This design was run with a modified .lib file in place of the original IHP SG13G2 PDK's. Gate delays, capacitances and power were changed (see the excerpt below), so these are not the results of the original IHP SG13G2. The PDK's .lef, .gds and wire RC files are unchanged.

<file path="src/rtl/abro_pkg.sv">
// Shared types and constants for the ABRO stimulus sequencer.
package abro_pkg;

  // FSM state encoding; value 7 is unused and recovers to IDLE
  typedef enum logic [2:0] {
    ST_IDLE   = 3'd0,
    ST_RST    = 3'd1,
    ST_EV1    = 3'd2,
    ST_GAP    = 3'd3,
    ST_EV2    = 3'd4,
    ST_WAIT   = 3'd5,
    ST_REPORT = 3'd6
  } state_t;

  // Run modes
  localparam logic [1:0] MODE_AB     = 2'b00;
  localparam logic [1:0] MODE_BA     = 2'b01;
  localparam logic [1:0] MODE_SIM    = 2'b10;
  localparam logic [1:0] MODE_A_ONLY = 2'b11;

  // Default timing
  localparam int unsigned TIMEOUT_DEF  = 8;
  localparam int unsigned R_CYCLES_DEF = 2;

  // Modes that issue two separate events with a programmable gap between them
  function automatic logic mode_two_events(input logic [1:0] m);
    return (m == MODE_AB) || (m == MODE_BA);
  endfunction

endpackage

</file>
<file path="src/rtl/abro_seq_timer.sv">
// Loadable down-counter with zero flag, shared by the RST, GAP and WAIT phases.
module abro_seq_timer #(
  parameter int unsigned W = 4
) (
  input  logic         clk,
  input  logic         reset_n,
  input  logic         load,
  input  logic [W-1:0] load_val,
  input  logic         dec,
  output logic [W-1:0] count,
  output logic         zero
);

  // Load takes priority; decrement saturates at zero
  always_ff @(posedge clk) begin
    if (!reset_n) begin
      count <= '0;
    end else if (load) begin
      count <= load_val;
    end else if (dec && (count != '0)) begin
      count <= count - W'(1);
    end
  end

  assign zero = (count == '0);

endmodule

</file>
<file path="src/rtl/abro_event_sequencer.sv">
// ABRO initiator: resets the responder, issues A/B events, times the O response
// and reports pass/fail plus latency for each run.
module abro_event_sequencer
  import abro_pkg::*;
#(
  parameter int unsigned GAP_W    = 4,
  parameter int unsigned LAT_W    = 4,
  parameter int unsigned TIMEOUT  = TIMEOUT_DEF,
  parameter int unsigned R_CYCLES = R_CYCLES_DEF
) (
  input  logic             clk,
  input  logic             reset_n,
  input  logic             start,
  input  logic [1:0]       mode,
  input  logic [GAP_W-1:0] gap,
  input  logic             o_in,
  output logic             r_n_out,
  output logic             a_out,
  output logic             b_out,
  output logic             busy,
  output logic             done,
  output logic             pass,
  output logic [LAT_W-1:0] latency,
  output logic [2:0]       state
);

  localparam int unsigned CNT_W = (GAP_W > LAT_W) ? GAP_W : LAT_W;

  state_t             state_q, state_d;
  logic [1:0]         mode_q;
  logic [GAP_W-1:0]   gap_q;

  logic               tmr_load, tmr_dec, tmr_zero;
  logic [CNT_W-1:0]   tmr_load_val, tmr_count;

  logic               accept;
  logic               set_result;
  logic               pass_d;
  logic [LAT_W-1:0]   latency_d;

  logic               r_n_d, a_d, b_d, done_d;

  abro_seq_timer #(.W(CNT_W)) u_timer (
    .clk      (clk),
    .reset_n  (reset_n),
    .load     (tmr_load),
    .load_val (tmr_load_val),
    .dec      (tmr_dec),
    .count    (tmr_count),
    .zero     (tmr_zero)
  );

  // State register
  always_ff @(posedge clk) begin
    if (!reset_n) begin
      state_q <= ST_IDLE;
    end else begin
      state_q <= state_d;
    end
  end

  // Next-state, timer control and run result
  // Each timed phase loads N-1 and leaves on the zero flag, so it lasts N cycles.
  // In WAIT the remaining count including the current cycle is count+1, which
  // makes the latency TIMEOUT - (count+1) + 1 = TIMEOUT - count.
  always_comb begin
    state_d      = state_q;
    tmr_load     = 1'b0;
    tmr_dec      = 1'b0;
    tmr_load_val = '0;
    accept       = 1'b0;
    set_result   = 1'b0;
    pass_d       = 1'b0;
    latency_d    = '0;
    case (state_q)
      ST_IDLE: begin
        if (start) begin
          accept       = 1'b1;
          state_d      = ST_RST;
          tmr_load     = 1'b1;
          tmr_load_val = CNT_W'(R_CYCLES - 1);
        end
      end
      ST_RST: begin
        if (tmr_zero) state_d = ST_EV1;
        else          tmr_dec = 1'b1;
      end
      ST_EV1: begin
        if (o_in) begin
          state_d    = ST_REPORT;
          set_result = 1'b1;
        end else if (!mode_two_events(mode_q)) begin
          state_d      = ST_WAIT;
          tmr_load     = 1'b1;
          tmr_load_val = CNT_W'(TIMEOUT - 1);
        end else if (gap_q != '0) begin
          state_d      = ST_GAP;
          tmr_load     = 1'b1;
          tmr_load_val = CNT_W'(gap_q) - CNT_W'(1);
        end else begin
          state_d = ST_EV2;
        end
      end
      ST_GAP: begin
        if (o_in) begin
          state_d    = ST_REPORT;
          set_result = 1'b1;
        end else if (tmr_zero) begin
          state_d = ST_EV2;
        end else begin
          tmr_dec = 1'b1;
        end
      end
      ST_EV2: begin
        if (o_in) begin
          state_d    = ST_REPORT;
          set_result = 1'b1;
        end else begin
          state_d      = ST_WAIT;
          tmr_load     = 1'b1;
          tmr_load_val = CNT_W'(TIMEOUT - 1);
        end
      end
      ST_WAIT: begin
        if (o_in) begin
          state_d    = ST_REPORT;
          set_result = 1'b1;
          pass_d     = (mode_q != MODE_A_ONLY);
          latency_d  = pass_d ? (LAT_W'(TIMEOUT) - LAT_W'(tmr_count)) : '0;
        end else if (tmr_zero) begin
          state_d    = ST_REPORT;
          set_result = 1'b1;
          pass_d     = (mode_q == MODE_A_ONLY);
        end else begin
          tmr_dec = 1'b1;
        end
      end
      ST_REPORT: state_d = ST_IDLE;
      default:   state_d = ST_IDLE;
    endcase
  end

  // Output decode from the upcoming state so the registered pulses align with it
  always_comb begin
    a_d    = 1'b0;
    b_d    = 1'b0;
    r_n_d  = (state_d != ST_RST);
    done_d = (state_d == ST_REPORT);
    case (state_d)
      ST_EV1: begin
        a_d = (mode_q != MODE_BA);
        b_d = (mode_q == MODE_BA) || (mode_q == MODE_SIM);
      end
      ST_EV2: begin
        a_d = (mode_q == MODE_BA);
        b_d = (mode_q == MODE_AB);
      end
      default: ;
    endcase
  end

  // Registered responder stimulus and done pulse
  always_ff @(posedge clk) begin
    if (!reset_n) begin
      r_n_out <= 1'b1;
      a_out   <= 1'b0;
      b_out   <= 1'b0;
      done    <= 1'b0;
    end else begin
      r_n_out <= r_n_d;
      a_out   <= a_d;
      b_out   <= b_d;
      done    <= done_d;
    end
  end

  // Run context and held result
  always_ff @(posedge clk) begin
    if (!reset_n) begin
      mode_q  <= MODE_AB;
      gap_q   <= '0;
      pass    <= 1'b0;
      latency <= '0;
    end else if (accept) begin
      mode_q  <= mode;
      gap_q   <= gap;
      pass    <= 1'b0;
      latency <= '0;
    end else if (set_result) begin
      pass    <= pass_d;
      latency <= latency_d;
    end
  end

  assign busy  = (state_q != ST_IDLE);
  assign state = state_q;

endmodule

</file>
<file path="config.mk">
export PLATFORM = ihp-sg13g2
export DESIGN_NAME = abro_event_sequencer
export DESIGN_NICKNAME = d
export VERILOG_FILES = /design/src/rtl/abro_pkg.sv /design/src/rtl/abro_seq_timer.sv /design/src/rtl/abro_event_sequencer.sv
export SDC_FILE = /design/constraint.sdc
export NUM_CORES = 1
export LEC_CHECK = 0
export BUFFER_PORTS_ARGS = -buffer_cell sg13g2_buf_1
export CAP_MARGIN = 20
export CORE_MARGIN = 24
export CORE_UTILIZATION = 51
export CTS_CLUSTER_DIAMETER = 80
export DETAILED_ROUTE_END_ITERATION = 7
export LIB_FILES = /design/modified/sg13g2_stdcell_typ_1p20V_25C.lib
export PLACE_DENSITY = 0.88
export SYNTH_ARGS = -nofsm -noshare
export SYNTH_HDL_FRONTEND = slang
export SYNTH_SLANG_ARGS = --single-unit
</file>
<file path="constraint.sdc">
create_clock -name clk -period 1.3 [get_ports clk]
set_input_delay 0.065 -clock clk [delete_from_list [all_inputs] [get_ports clk]]
set_output_delay 0.065 -clock clk [all_outputs]
set_load 0.02 [all_outputs]
</file>
<file path="ihp-sg13g2_excerpts/config.mk">
# Some lines of ihp-sg13g2/config.mk
# A value set with ?= is a default, which the design's own settings replace.
export DONT_USE_CELLS += \
sg13g2_lgcp_1 \
sg13g2_sighold \
sg13g2_slgcp_1 \
sg13g2_dfrbp_2
export IO_PLACER_V ?= Metal2
export IO_PLACER_H ?= Metal3
export CORE_MARGIN ?= 17.5
export PLACE_DENSITY ?= 0.65
export MIN_ROUTING_LAYER    ?= Metal2
export MAX_ROUTING_LAYER    ?= Metal5
</file>
<file path="ihp-sg13g2_excerpts/tech.lef">
# Some lines of ihp-sg13g2/lef/sg13g2_tech.lef
LAYER Metal1
  TYPE ROUTING ;
  DIRECTION HORIZONTAL ;
  PITCH 0.42 ;
  WIDTH 0.16 ;
END Metal1
LAYER Metal2
  TYPE ROUTING ;
  DIRECTION VERTICAL ;
  PITCH 0.48 ;
  WIDTH 0.20 ;
END Metal2
LAYER Metal3
  TYPE ROUTING ;
  DIRECTION HORIZONTAL ;
  PITCH 0.42 ;
  WIDTH 0.20 ;
END Metal3
LAYER Metal4
  TYPE ROUTING ;
  DIRECTION VERTICAL ;
  PITCH 0.48 ;
  WIDTH 0.20 ;
END Metal4
LAYER Metal5
  TYPE ROUTING ;
  DIRECTION HORIZONTAL ;
  PITCH 0.42 ;
  WIDTH 0.20 ;
END Metal5
# Some lines of ihp-sg13g2/lef/sg13g2_stdcell.lef
SITE CoreSite
  CLASS CORE ;
  SIZE 0.48 BY 3.78 ;
END CoreSite
</file>
<file path="ihp-sg13g2_excerpts/setRC.tcl">
# Some lines of ihp-sg13g2/setRC.tcl
# kohm/um and pF/um, for estimates until the routed wires are extracted.
set_layer_rc -layer Metal2 -resistance 2.53519E-03 -capacitance 1.69121E-04
set_layer_rc -layer Metal3 -resistance 1.54329E-03 -capacitance 1.82832E-04
set_layer_rc -layer Metal4 -resistance 6.31424E-04 -capacitance 1.66454E-04
set_layer_rc -layer Metal5 -resistance 6.84051E-04 -capacitance 8.57431E-05
set_wire_rc -signal -resistance 2.07259E-03 -capacitance 1.73072E-04
set_wire_rc -clock -resistance 2.48603E-03 -capacitance 1.44812E-04
</file>
<file path="ihp-sg13g2_excerpts/modified/cells.lib">
/* modified .lib: these are not the original PDK's values */
/* An excerpt, not the whole library; the values are the modified ones that the flow read. It holds,
   for a selection of cell families, the type with the most instances after synthesis of the first
   run. It also covers part of the worst setup path after synthesis of the first run. Some of that
   path's arcs have their delay table, with only the index points near the path's slews and loads.
   Of an arc's conditions, only those that set its delay on the path are kept. Further tables are
   examples, with their first few index points only. Everything else is left out. */
/* /design/modified/sg13g2_stdcell_typ_1p20V_25C.lib (modified) */
library (sg13g2_stdcell_typ_1p20V_25C) {
  delay_model : table_lookup;
  capacitive_load_unit (1,pf);
  leakage_power_unit : "1pW";
  time_unit : "1ns";
  voltage_unit : "1V";
  nom_voltage : 1.2;
  power_lut_template (POWER_7x7ds1) {
    variable_1 : input_transition_time;
    variable_2 : total_output_net_capacitance;
  }
  lu_table_template (TIMING_DELAY_7x7ds1) {
    variable_1 : input_net_transition;
    variable_2 : total_output_net_capacitance;
  }
  power_lut_template (passive_POWER_7x1ds1) {
    variable_1 : input_transition_time;
  }
  cell (sg13g2_a21o_1) {
    area : 12.7008;
    pin (X) {
      direction : "output";
      function : "((A1*A2)+B1)";
      max_capacitance : 0.3;
      timing () {
        related_pin : "B1";
        timing_sense : positive_unate;
        timing_type : combinational;
        when : "(A1 * !A2)";
        cell_fall (TIMING_DELAY_7x7ds1) {
          index_1 ("0.0186, 0.0966, 0.174");
          index_2 ("0.001, 0.0234");
          values ( \
            "0.123492, 0.212012", \
            "0.167894, 0.256923", \
            "0.200236, 0.291347" \
          );
        }
      }
    }
    pin (A1) {
      direction : "input";
      capacitance : 0.00230994;
    }
    pin (A2) {
      direction : "input";
      capacitance : 0.00238624;
    }
    pin (B1) {
      direction : "input";
      capacitance : 0.00223689;
    }
  }
  cell (sg13g2_a221oi_1) {
    area : 14.5152;
    cell_leakage_power : 121.549;
    pin (Y) {
      direction : "output";
      function : "!((A1*A2)+(B1*B2)+C1)";
      max_capacitance : 0.3;
      internal_power () {
        related_pin : "C1";
        rise_power (POWER_7x7ds1) {
          index_1 ("0.0186, 0.0966");
          index_2 ("0.001, 0.0234");
          values ( \
            "0.00705697, 0.00764865", \
            "0.00678565, 0.00719612" \
          );
        }
      }
    }
    pin (A1) {
      direction : "input";
      capacitance : 0.00252157;
    }
    pin (A2) {
      direction : "input";
      capacitance : 0.0025521;
    }
    pin (B1) {
      direction : "input";
      capacitance : 0.00248585;
    }
    pin (B2) {
      direction : "input";
      capacitance : 0.0025675;
    }
    pin (C1) {
      direction : "input";
      capacitance : 0.00242752;
    }
  }
  cell (sg13g2_and2_1) {
    area : 9.072;
    cell_leakage_power : 96.327;
    pin (X) {
      direction : "output";
      function : "(A*B)";
      max_capacitance : 0.3;
    }
    pin (A) {
      direction : "input";
      capacitance : 0.00180522;
    }
    pin (B) {
      direction : "input";
      capacitance : 0.00180065;
    }
  }
  cell (sg13g2_and4_1) {
    area : 14.5152;
    pin (X) {
      direction : "output";
      function : "(A*B*C*D)";
      max_capacitance : 0.3;
      timing () {
        related_pin : "D";
        timing_sense : positive_unate;
        timing_type : combinational;
        cell_rise (TIMING_DELAY_7x7ds1) {
          index_1 ("0.0186, 0.0966, 0.174");
          index_2 ("0.001, 0.0234");
          values ( \
            "0.184363, 0.29372", \
            "0.221257, 0.331119", \
            "0.248354, 0.359597" \
          );
        }
      }
    }
    pin (A) {
      direction : "input";
      capacitance : 0.00168254;
    }
    pin (B) {
      direction : "input";
      capacitance : 0.00177201;
    }
    pin (C) {
      direction : "input";
      capacitance : 0.00176874;
    }
    pin (D) {
      direction : "input";
      capacitance : 0.0017744;
    }
  }
  cell (sg13g2_buf_1) {
    area : 7.2576;
    cell_leakage_power : 69.4997;
    pin (X) {
      direction : "output";
      function : "A";
      max_capacitance : 0.3;
    }
    pin (A) {
      direction : "input";
      capacitance : 0.00203705;
    }
  }
  cell (sg13g2_buf_16) {
    area : 45.36;
    pin (X) {
      direction : "output";
      function : "A";
      max_capacitance : 4.8;
      timing () {
        related_pin : "A";
        timing_sense : positive_unate;
        timing_type : combinational;
        cell_fall (TIMING_DELAY_7x7ds1) {
          index_1 ("0.0966, 0.174, 0.3294");
          index_2 ("0.001, 0.3744");
          values ( \
            "0.116182, 0.19475", \
            "0.144705, 0.225642", \
            "0.185962, 0.272514" \
          );
        }
      }
    }
    pin (A) {
      direction : "input";
      capacitance : 0.0153449;
    }
  }
  cell (sg13g2_dfrbpq_1) {
    area : 48.9888;
    cell_leakage_power : 541.147;
    pin (Q) {
      direction : "output";
      function : "IQ";
      max_capacitance : 0.3;
      timing () {
        related_pin : "CLK";
        timing_sense : non_unate;
        timing_type : rising_edge;
        cell_fall (TIMING_DELAY_7x7ds1) {
          index_1 ("0.0186, 0.0966");
          index_2 ("0.0234, 0.039, 0.0648");
          values ( \
            "0.26558, 0.309538, 0.382091", \
            "0.313503, 0.357636, 0.43015" \
          );
        }
      }
    }
    pin (CLK) {
      direction : "input";
      capacitance : 0.00238192;
      internal_power () {
        rise_power (passive_POWER_7x1ds1) {
          index_1 ("0.0186, 0.0966, 0.174");
          values ( \
            "0.0193319, 0.0186559, 0.0187021" \
          );
        }
      }
    }
    pin (D) {
      direction : "input";
      capacitance : 0.00122087;
    }
    pin (RESET_B) {
      direction : "input";
      capacitance : 0.00437453;
    }
    ff (IQ,IQN) {
      clear : "RESET_B'";
      clocked_on : "CLK";
      next_state : "D";
    }
  }
  cell (sg13g2_inv_1) {
    area : 5.4432;
    cell_leakage_power : 44.7323;
    pin (Y) {
      direction : "output";
      function : "!(A)";
      max_capacitance : 0.3;
      timing () {
        related_pin : "A";
        timing_sense : negative_unate;
        timing_type : combinational;
        cell_rise (TIMING_DELAY_7x7ds1) {
          index_1 ("0.0186, 0.0966");
          index_2 ("0.001, 0.0234");
          values ( \
            "0.0308471, 0.127345", \
            "0.0597501, 0.191068" \
          );
        }
      }
    }
    pin (A) {
      direction : "input";
      capacitance : 0.00263805;
    }
  }
  cell (sg13g2_mux2_1) {
    area : 18.144;
    cell_leakage_power : 147.803;
    pin (X) {
      direction : "output";
      function : "(!S*A0)+(S*A1)";
      max_capacitance : 0.3;
      timing () {
        related_pin : "A0";
        timing_sense : positive_unate;
        timing_type : combinational;
        cell_rise (TIMING_DELAY_7x7ds1) {
          index_1 ("0.0186, 0.0966, 0.174");
          index_2 ("0.001, 0.0234");
          values ( \
            "0.0816506, 0.154637", \
            "0.118354, 0.191684", \
            "0.14333, 0.217583" \
          );
        }
      }
      internal_power () {
        related_pin : "S";
        rise_power (POWER_7x7ds1) {
          index_1 ("0.0186, 0.0966, 0.174");
          index_2 ("0.001, 0.0234");
          values ( \
            "0.0138875, 0.0144698", \
            "0.0137477, 0.0143005", \
            "0.0137, 0.0141444" \
          );
        }
      }
    }
    pin (A0) {
      direction : "input";
      capacitance : 0.00233566;
    }
    pin (A1) {
      direction : "input";
      capacitance : 0.00242307;
    }
    pin (S) {
      direction : "input";
      capacitance : 0.00424226;
    }
  }
  cell (sg13g2_nand2_1) {
    area : 7.2576;
    cell_leakage_power : 46.31;
    pin (Y) {
      direction : "output";
      function : "!(A*B)";
      max_capacitance : 0.3;
      timing () {
        related_pin : "A";
        timing_sense : negative_unate;
        timing_type : combinational;
        cell_rise (TIMING_DELAY_7x7ds1) {
          index_1 ("0.0186, 0.0966, 0.174");
          index_2 ("0.001, 0.0234, 0.039");
          values ( \
            "0.0186288, 0.0712254, 0.106679", \
            "0.0358386, 0.106201, 0.142919", \
            "0.044427, 0.133913, 0.175016" \
          );
        }
      }
    }
    pin (A) {
      direction : "input";
      capacitance : 0.00259734;
    }
    pin (B) {
      direction : "input";
      capacitance : 0.00268031;
    }
  }
  cell (sg13g2_nor2_1) {
    area : 7.2576;
    cell_leakage_power : 86.2404;
    pin (Y) {
      direction : "output";
      function : "!(A+B)";
      max_capacitance : 0.3;
      timing () {
        related_pin : "A";
        timing_sense : negative_unate;
        timing_type : combinational;
        cell_rise (TIMING_DELAY_7x7ds1) {
          index_1 ("0.0186, 0.0966");
          index_2 ("0.001, 0.0234");
          values ( \
            "0.0348168, 0.143521", \
            "0.0544568, 0.169353" \
          );
        }
      }
    }
    pin (A) {
      direction : "input";
      capacitance : 0.00258458;
    }
    pin (B) {
      direction : "input";
      capacitance : 0.0024812;
    }
  }
  cell (sg13g2_o21ai_1) {
    area : 9.072;
    cell_leakage_power : 91.1808;
    pin (Y) {
      direction : "output";
      function : "!((A1+A2)*B1)";
      max_capacitance : 0.3;
      timing () {
        related_pin : "A2";
        timing_sense : negative_unate;
        timing_type : combinational;
        cell_rise (TIMING_DELAY_7x7ds1) {
          index_1 ("0.0186, 0.0966");
          index_2 ("0.001, 0.0234");
          values ( \
            "0.0584838, 0.216364", \
            "0.0878974, 0.251992" \
          );
        }
      }
    }
    pin (A1) {
      direction : "input";
      capacitance : 0.00357384;
    }
    pin (A2) {
      direction : "input";
      capacitance : 0.00354104;
    }
    pin (B1) {
      direction : "input";
      capacitance : 0.00340221;
    }
  }
  cell (sg13g2_or4_1) {
    area : 14.5152;
    cell_leakage_power : 88.1174;
    pin (X) {
      direction : "output";
      function : "(A+B+C+D)";
      max_capacitance : 0.3;
      timing () {
        related_pin : "A";
        timing_sense : positive_unate;
        timing_type : combinational;
        cell_rise (TIMING_DELAY_7x7ds1) {
          index_1 ("0.0186, 0.0966");
          index_2 ("0.001, 0.0234, 0.039");
          values ( \
            "0.060795, 0.123472, 0.163238", \
            "0.099567, 0.162106, 0.201886" \
          );
        }
      }
    }
    pin (A) {
      direction : "input";
      capacitance : 0.0020444;
    }
    pin (B) {
      direction : "input";
      capacitance : 0.00197275;
    }
    pin (C) {
      direction : "input";
      capacitance : 0.00194687;
    }
    pin (D) {
      direction : "input";
      capacitance : 0.00188201;
    }
  }
  cell (sg13g2_tiehi) {
    area : 7.2576;
    cell_leakage_power : 34.259;
    pin (L_HI) {
      direction : "output";
      function : "1";
    }
  }
  cell (sg13g2_xor2_1) {
    area : 14.5152;
    cell_leakage_power : 129.372;
    pin (X) {
      direction : "output";
      function : "(A^B)";
      max_capacitance : 0.3;
      timing () {
        related_pin : "A";
        timing_sense : non_unate;
        timing_type : combinational;
        cell_rise (TIMING_DELAY_7x7ds1) {
          index_1 ("0.0186, 0.0966, 0.174");
          index_2 ("0.001, 0.0234, 0.039");
          values ( \
            "0.0557899, 0.181134, 0.266981", \
            "0.0829726, 0.212579, 0.298706", \
            "0.0996075, 0.239048, 0.325897" \
          );
        }
      }
    }
    pin (A) {
      direction : "input";
      capacitance : 0.00436641;
    }
    pin (B) {
      direction : "input";
      capacitance : 0.00390306;
    }
  }
}
</file>
(results with the modified .lib)
---- Word-level counts from Yosys, hierarchy flattened ----
Index checks and enable logic that the tools add are counted.
word-level totals
  bits in registers ....................... 22
  input port bits ......................... 10
  output and inout port bits .............. 13
  logic and storage cells ................. 82
operators by class
  add/sub/neg operators ................... 3
  equal/unequal tests ..................... 14
  mux-type cells .......................... 41
  bitwise operators ....................... 1
  reductions and logical operators ........ 13
operators with widths
  cell                                                  number
  2-to-1 mux 4 bit                                      8
  2-to-1 mux 3 bit                                      10
  one-hot mux 3 bit (6 select lines)                    1
  2-to-1 mux 1 bit                                      15
  equality test 3 bit (second input constant)           4
  one-hot mux 4 bit (3 select lines)                    1
  equality test 3 x 2 -> 1 bit (second input constant)  3
  one-hot mux 1 bit (2 select lines)                    4
  nonzero test 4 bit                                    2
  subtractor 4 x 1 -> 4 bit (second input constant)     2
  equality test 2 bit (second input constant)           2
  logical NOT 4 bit                                     1
  OR reduction 2 bit                                    2
  subtractor 4 bit (first input constant)               1
  equality test 3 x 1 -> 1 bit (second input constant)  1
  logical NOT 3 bit                                     1
  != test 3 x 1 -> 1 bit (second input constant)        1
  one-hot mux 1 bit (3 select lines)                    1
  nonzero test 3 bit                                    1
  OR reduction 3 bit                                    1
  equality test 2 x 1 -> 1 bit (second input constant)  1
  logical NOT 2 bit                                     1
  logical OR 1 bit                                      2
  2-to-1 mux 2 bit                                      1
  5 further kinds                                       5

---- Logic depth before layout (Yosys ltp) ----
Gate-level depths: netlist of the first run.
  depth after elaboration ................. 7
  gate-level depth with buffers ........... 8
  gate-level depth less buffers ........... 5

---- Hierarchy ----
From an unflattened synthesis of the first run, not the netlist that was laid out.
second synthesis, totals
  cell total of the unflattened synthesis .. 152
  area total of the unflattened synthesis .. 2404.1 sq um
modules (own cells, without submodules)
  module                instances  cells an instance  area each (sq um)  seq. area each (sq um)
  abro_event_sequencer  1          123                1965.0             881.8
  abro_seq_timer        1          29                 439.1              196.0

---- Least setup slack after synthesis of the first run ----
Ideal clock, no wire load.
  path type ............................... register -> register
  from .................................... register state_q[2], in the netlist state[2]
  to ...................................... register u_timer.count[3]
  library setup time ...................... 0.188 ns
  arrival ................................. 1.233 ns
  data required time ...................... 1.112 ns
  setup slack ............................. -0.121 ns
  stages on the path, launching flop included .. 8
  path buffers ............................ 2
  period minus slack after synthesis ...... 1.421 ns
  cells stage by stage .................... dfrbpq_1 buf_16 o21ai_1 and4_1 a221oi_1 buf_4 a21o_1 a221oi_1
on the way
  cells in the longest elaborated chain, start to end .. 5
  elaborated cells between the ends (all ways) .. 13
  those cells by class .................... eq/ne: 5; mux: 4; reduce/logical: 4
ends and longest elaborated chain
  item                                                                        line                        source
  from (decl)                                                                 abro_event_sequencer.sv:29  state_t state_q, state_d;
  from (signal assigned)                                                      abro_event_sequencer.sv:58  state_q <= state_d;
  equality test 3 bit / equality test 3 x 2 -> 1 bit (equally long branches)  abro_event_sequencer.sv:75  case (state_q)
  OR reduction 2 bit (no source line)                                         -
  one-hot mux 1 bit (2 select lines)                                          abro_event_sequencer.sv:75
  logical AND 1 bit                                                           abro_seq_timer.sv:20        end else if (dec && (count != '0)) begin
  nonzero test 2 bit (no source line)                                         -
  to (signal assigned)                                                        abro_seq_timer.sv:19        count <= load_val;
  to (signal assigned)                                                        abro_seq_timer.sv:21        count <= count - W'(1);
  to (decl)                                                                   abro_seq_timer.sv:10        output logic [W-1:0] count,
Several ways; a longest one is shown, not always the timed one.
A chain may end at the register's enable or synchronous reset.

---- Worst setup path after layout of the first run ----
  from .................................... register state_q[2], in the netlist state[2]
  to ...................................... register u_timer.count[1]
The elaborated chain is that of the path after synthesis.

---- Use of the excerpt's cells after synthesis of the first run ----
instances and area
  library cell                   number  area (sq um)
  dfrbpq_1                       22      1077.8
  nor2_1                         15      108.9
  and2_1                         12      108.9
  nand2_1                        9       65.3
  a221oi_1                       8       116.1
  inv_1                          8       43.5
  mux2_1                         7       127.0
  a21o_1                         5       63.5
  o21ai_1                        5       45.4
  buf_1                          4       29.0
  xor2_1                         3       43.5
  and4_1                         2       29.0
  or4_1                          2       29.0
  buf_16                         1       45.4
  tiehi                          1       7.3
  types not in the excerpt (15)  50      516.9
  total                          154     2456.5

---- Cell delays on the worst setup path before layout of the first run ----
Ideal clock, no wire load.
launch
  path type ............................... register -> register
  clock arrival at the launching flip-flop .. 0.0000 ns
arc by arc
  library cell  arc       edge in and out  input slew (ns)  load (pF)  cell delay (ns)
  dfrbpq_1      CLK to Q  rise to fall     0.0000           0.0351     0.2870
  buf_16        A to X    fall to fall     0.1441           0.0241     0.1386
  o21ai_1       A2 to Y   fall to rise     0.0296           0.0018     0.0684
  and4_1        D to X    rise to rise     0.0568           0.0105     0.2489
  a221oi_1      C1 to Y   rise to fall     0.0921           0.0032     0.0765
  buf_4         A to X    fall to fall     0.1002           0.0192     0.1320
  a21o_1        B1 to X   fall to fall     0.0374           0.0025     0.1401
  a221oi_1      B1 to Y   fall to rise     0.0362           0.0012     0.1416
end of the path
  arrival ................................. 1.2332 ns
  data required time ...................... 1.1120 ns
  setup slack ............................. -0.1211 ns

(results with the modified .lib)
==> flow_metrics.py, run 1 <==
metrics = {
    "synth": {
        "syn-instance-count": 154,
        "yosys-top-cells-count": "dfrbpq_1, nor2_1, and2_1",
        "ys_seq_area_share_pct": 43.9,
        "synth_seq_cells": 22,
        "synth_top_cell_by_area": "dfrbpq_1",
        "synth_most_common_cell": "dfrbpq_1",
        "ys_top_cells_by_area": "dfrbpq_1, mux2_1, a221oi_1",
        "synth_top_area_share_pct": 43.9,
        "synth_cell_types": 30,
        "ys_warn_count": 1,
        "syn_area_um2": 2460,
        "avgSynthCellArea_um2": 16.0,
        "ys.flop_type": "dfrbpq_1",
    },
    "timing": {
        "worst_pin_slew_ns": 0.349,
        "timing.fmax_mhz": 726,
        "drv_fanout": 0,
        "final_max_slew_viol_count": 0,
        "finalWorstSetupSlack_ns": -0.0770,
        "hold_slack_ns": 0.0923,
        "period_minus_slack_ns": 1.38,
        "max-slew-margin-rel_pct": 86.1,
        "rsz0062_at_grt": "true",
        "hold_violations": 0,
        "setup_viol": 7,
        "fin_worst_skew_ns": 0.00841,
        "period_share_pct": 106,
    },
    "routing": {
        "drtAntennaViolNets": 0,
        "drt-initial-drc-count": 167,
        "wl_per_cell_um": 22.8,
        "drc": 0,
        "drtPass1Iterations": 4,
        "drt-vias-per-instance": 5.91,
        "vias": 1377,
        "drt_wl_total_mm": 5.32,
    },
    "clock_tree": {
        "root_buffer": "buf_2",
        "cts_tree": "done",
        "cts_made_buffers": 5,
        "clkSlewWorstSetupHoldPaths_ns": 0.07,
        "htreeDepth": 2,
        "clock-sinks": 22,
        "clock_latency_ns": 0.23,
        "clk_path_buf_depth": 2,
    },
    "final_layout": {
        "drive_gt1_share_pct": 15.9,
        "syn2layout_area_growth_pct": 25.7,
        "diodes": 0,
        "nets": 243,
    },
    "hold_path": {
        "hold_path_depth": 3,
        "hp-class": "input pin to flip-flop",
    },
    "worst_setup_path": {
        "crit_family": "compound AO/OA/AOI/OAI gates",
        "cpMaxStageDelayCell": "a221oi_1",
        "cp_num_buf_inv": 3,
        "cp-start-kind": "flip-flop",
        "rr_worst_depth": 7,
        "slowest_delay_ns": 0.34,
        "endpoint_kind": "flip-flop",
        "cp.arrival_ns": 1.44,
        "cp.required_ns": 1.36,
        "critical_path.max_fanout": 8,
        "path_depth": 7,
        "crit_path_cell_trace": "buf_1 > nand2b_1 > nand2_2 > a221oi_1 > buf_2 > inv_2 > a21oi_2",
        "crit_type": "flip-flop to flip-flop",
    },
    "outcome": {
        "status": "finished with violations",
        "failed_checks": "negative setup slack",
    },
    "floorplanning": {
        "nWellTaps": 0,
        "die-area_um2": 13800,
        "die_y_um": 117,
        "rows": 17,
        "pin_count": 23,
        "start_util_pct": 55.3,
        "core-area_um2": 4440,
        "fp.dieW_um": 117,
    },
    "power": {
        "powerDensity_nw_per_um2": 1150,
        "leakage_nw": 67.1,
        "ir_worst_vdd_uv": 6510,
        "p_total_mw": 3.56,
    },
    "grt": {
        "grt_antenna_before_repair": 0,
        "grt_remaining_overflow": 0,
        "grt_max_degree": 9,
        "grt_pass1_wl_mm": 8.70,
        "grt_usage_pct": 5.60,
        "grt_pass1_vias": 1337,
    },
    "placed_design": {
        "hpwl_mm": 4.08,
        "gp_congestion": 0.484,
        "pre_cts_ws_ns": -0.0571,
        "io_buffers": 22,
    },
    "run": {
        "maxCapViolCount": 0,
    },
}
-- registers in the layout (all words and copies together) (netlist names) --
name           flops
latency            4
state              3
gap_q              4
done               1
r_n_out            1
u_timer.count      4
pass               1
b_out              1
mode_q             2
a_out              1
-- layout make-up --
cell class,count,area [µm²]
clock buffer,6,54.4
tie,22,160
sequential,22,1090
timing repair buffer,59,463
inverter,8,45.4
fill,218,1350
multi-input combinational,115,1270
clock inverter,1,5.44
-- power breakdown --
part	switching [mW]	internal [mW]	total [mW]
clock	0.131	0.148	0.279
sequential	0.0492	1.90	1.95
combinational	0.550	0.774	1.32
total	0.731	2.82	3.56
-- path summary, 6_finish.rpt --
kind	start	to	slack (ns)
max	state[2]$_SDFF_PN0_	u_timer.count[1]$_SDFFE_PN0P_	-0.08
max reg2reg	state[2]$_SDFF_PN0_	u_timer.count[1]$_SDFFE_PN0P_	-0.08
min	reset_n	latency[1]$_SDFFE_PP0P_	0.09
min reg2reg	latency[0]$_SDFFE_PP0P_	latency[0]$_SDFFE_PP0P_	0.40
-- metrics by stage --
stage / utilization (%) / area (µm²) / setup TNS (ns) / instances
floorplan: - / 2610 / -0.0531 / 175
global placement: 64.7 / 2870 / -0.000407 / 219
detailed placement: 64.7 / 2870 / -0.213 / 219
CTS: 68.3 / 3040 / -0.0334 / 230
global route: 69.5 / 3090 / -1.12 / 233
finish: 69.5 / 3090 / -0.300 / 233
-- layout by cell type, fill, tap and decap left out --
| master | instances |
|---|---|
| nand2_2 | 2 |
| mux2_1 | 7 |
| nor2b_2 | 2 |
| a21oi_1 | 2 |
| buf_2 | 16 |
| buf_1 | 48 |
| nand3b_1 | 5 |
| nand2_1 | 7 |
| dfrbpq_2 | 5 |
| and4_2 | 1 |
| and2_2 | 1 |
| o21ai_1 | 5 |
| and2_1 | 11 |
| inv_1 | 8 |
| or2_1 | 2 |
| xor2_1 | 3 |
| nand3_1 | 7 |
| nor3_1 | 3 |
| nor2_1 | 15 |
| xnor2_1 | 1 |
| inv_2 | 1 |
| buf_8 | 1 |
| dfrbpq_1 | 17 |
| a21oi_2 | 5 |
| nor2b_1 | 2 |
| or4_1 | 2 |
| a22oi_1 | 6 |
| nor4_2 | 1 |
| and4_1 | 1 |
| nor3_2 | 2 |
| a221oi_1 | 8 |
| a21o_1 | 5 |
| nand4_1 | 2 |
| nand2b_1 | 7 |
| tiehi | 22 |
-- what timing repair did --
item | CTS | global route
setup buffers | 4 | 3
endpoints found under the setup margin | 13 | 13
pin swaps | 5 | 10
gates resized for setup | 18 | 9
hold buffers | 0 | 0
cloned | 0 | 0
-- worst min-delay path, stage by stage --
cell     delay [ns]
buf_1          0.11
nand2_1        0.08
nor2_1         0.04
-- cell families after synthesis --
| logic type | Yosys count | synth area share (%) |
|---|---|---|
| xor gates and xnor gates | 4 | 2.36 |
| AOI/OAI and AO/OA | 31 | 14.4 |
| other | 1 | 0.295 |
| muxes | 7 | 5.17 |
| buffers and inverters | 16 | 6.72 |
| and+or+nand+nor | 73 | 27.2 |
| DFF | 22 | 43.9 |
-- layer usage --
layer	GRT usage (%)	vias up	routed length [µm]
Metal1	-	694	-
Metal2	15.6	630	2900
Metal3	7.53	53	2080
Metal4	0.303	0	343
Metal5	0	-	0
No activity file was read; power rests on OpenSTA's default activity.
==> run 2: changes to the inputs <==
- CORE_MARGIN: 24 -> not set
(results with the modified .lib)
==> flow_metrics.py, run 2 (synthesis gave the netlist of run 1 again) <==
metrics = {
    "worst_setup_path": {
        "cp-startpoint": "u_timer.count[1]$_SDFFE_PN0P_",
        "r2r_start": "u_timer.count[1]$_SDFFE_PN0P_",
        "endpoint_kind": "flip-flop",
        "crit_type": "flip-flop to flip-flop",
        "rrSetupSlack_ns": -0.12,
        "cp.required_ns": 1.37,
        "r2r-end": "a_out$_SDFF_PN0_",
        "cp-start-kind": "flip-flop",
        "cp-endpoint": "a_out$_SDFF_PN0_",
        "rr_worst_depth": 6,
        "critical_path.max_fanout": 4,
        "cp.arrival_ns": 1.49,
    },
    "power": {
        "leakage_nw": 65.8,
        "ir_worst_vdd_uv": 8080,
        "p_total_mw": 3.77,
        "powerDensity_nw_per_um2": 1160,
    },
    "routing": {
        "drc": 0,
        "drt-vias-per-instance": 6.18,
        "metal2Wirelength_mm": 2.86,
        "dr_wl_metal3_mm": 2.30,
        "drtPass1Iterations": 4,
        "drt-initial-drc-count": 281,
        "vias": 1538,
        "drt_wl_total_mm": 6.00,
        "wl_per_cell_um": 24.1,
        "wl_metal4_um": 850,
        "drtAntennaViolNets": 0,
    },
    "timing": {
        "fin_worst_skew_ns": 0.0112,
        "period_minus_slack_ns": 1.42,
        "worst_pin_slew_ns": 0.372,
        "setup_viol": 7,
        "timing.fmax_mhz": 702,
        "hold_slack_ns": 0.0947,
        "period_share_pct": 110,
        "finalSetupTns_ns": -0.708,
        "hold_violations": 0,
        "finalWorstSetupSlack_ns": -0.124,
        "drv_fanout": 0,
        "max-slew-margin-rel_pct": 85.1,
        "rsz0062_at_grt": "true",
        "final_max_slew_viol_count": 0,
    },
    "grt": {
        "grt_max_degree": 9,
        "grt_antenna_before_repair": 0,
        "grt_remaining_overflow": 0,
        "grt_pass1_wl_mm": 8.55,
        "grt_usage_pct": 7.14,
        "grt_pass1_vias": 1356,
    },
    "hold_path": {
        "hp-class": "input pin to flip-flop",
    },
    "final_layout": {
        "drive_gt1_share_pct": 14.9,
        "utilization_pct": 73.2,
        "final_common_cell": "buf_1",
        "nets": 259,
        "final_cell_mix": "buf_1, tiehi, dfrbpq_1, buf_2, nor2_1",
        "diodes": 0,
        "top_regs": "gap_q (4), latency (4), u_timer.count (4)",
        "syn2layout_area_growth_pct": 32.3,
    },
    "floorplanning": {
        "nWellTaps": 0,
        "pin_count": 23,
        "rows": 17,
        "fp.dieW_um": 104,
        "die_y_um": 104,
        "start_util_pct": 55.3,
        "core-area_um2": 4440,
        "die-area_um2": 10900,
    },
    "outcome": {
        "failed_checks": "negative setup slack",
        "status": "finished with violations",
    },
    "clock_tree": {
        "cts_tree": "done",
        "clkSlewWorstSetupHoldPaths_ns": 0.07,
        "clock-sinks": 22,
        "root_buffer": "buf_2",
        "cts_made_buffers": 5,
        "htreeDepth": 2,
        "clock_latency_ns": 0.23,
        "clk_path_buf_depth": 2,
        "holdBufCountCts": 0,
    },
    "placed_design": {
        "gp_congestion": 0.470,
        "hpwl_mm": 4.05,
        "io_buffers": 22,
        "pre_cts_ws_ns": -0.0638,
    },
    "run": {
        "maxCapViolCount": 0,
    },
}
## run 2: cell types whose count changed in the layout (fill, tap and decap cells not counted)
cell / previous run / this run
a21oi_1: 2 / 4
a21oi_2: 5 / 3
and2_1: 11 / 12
and2_2: 1 / 0
buf_1: 48 / 62
buf_2: 16 / 14
buf_8: 1 / 5
nor2_1: 15 / 13
nor2_2: 0 / 2
nor4_1: 0 / 1
nor4_2: 1 / 0
## run 2: worst min path at each step
stage | start | to | slack, ns | depth (start not counted)
2_1_floorplan | reset_n | latency[0]$_SDFFE_PP0P_ | 0.17 | 2
3_3_place_gp | reset_n | latency[0]$_SDFFE_PP0P_ | 0.32 | 3
3_5_place_dp | reset_n | latency[3]$_SDFFE_PP0P_ | 0.34 | 3
4_1_cts | reset_n | latency[3]$_SDFFE_PP0P_ | 0.09 | 3
5_1_grt | reset_n | gap_q[3]$_SDFFE_PN0P_ | 0.08 | 2
6_report | reset_n | latency[3]$_SDFFE_PP0P_ | 0.09 | 3
## run 2: layout make-up
| type | count | area, µm² |
|---|---|---|
| timing repair buffer | 75 | 640 |
| multi-input combinational | 115 | 1260 |
| tie | 22 | 160 |
| fill | 185 | 1190 |
| clock buffer | 6 | 54.4 |
| sequential | 22 | 1090 |
| clock inverter | 1 | 5.44 |
| inverter | 8 | 45.4 |
## run 2: where the power goes
| part | internal (mW) | switching [mW] |
|---|---|---|
| logic | 0.922 | 0.616 |
| clock network | 0.148 | 0.131 |
| registers | 1.90 | 0.0542 |
| total | 2.97 | 0.801 |
## run 2: timing repair
action                                  CTS  global route
endpoints found under the setup margin   12            13
setup buffers                             4            19
resized for setup                        16            16
pin swaps                                 3            11
## run 2: through the flow
stage,std cells,area (µm²)
finish,249,3250
global route,249,3250
CTS,230,3020
detailed placement,219,2870
global placement,219,2870
floorplan,175,2610
## run 2: worst max-delay path, stage by stage (launching register included)
cell and delay (ns):
dfrbpq_1 0.24, or4_1 0.22, and4_1 0.17, a221oi_1 0.27
buf_1 0.20, nand3b_1 0.08, o21ai_1 0.09
## run 2: routing by layer
| layer | up-vias | track usage, % | share of wire [%] |
|---|---|---|---|
| Metal3 | 136 | 9.32 | 38 |
| Metal1 | 732 | - | - |
| Metal4 | 0 | 0.982 | 14 |
| Metal5 | - | 0 | 0 |
| Metal2 | 670 | 19.8 | 48 |
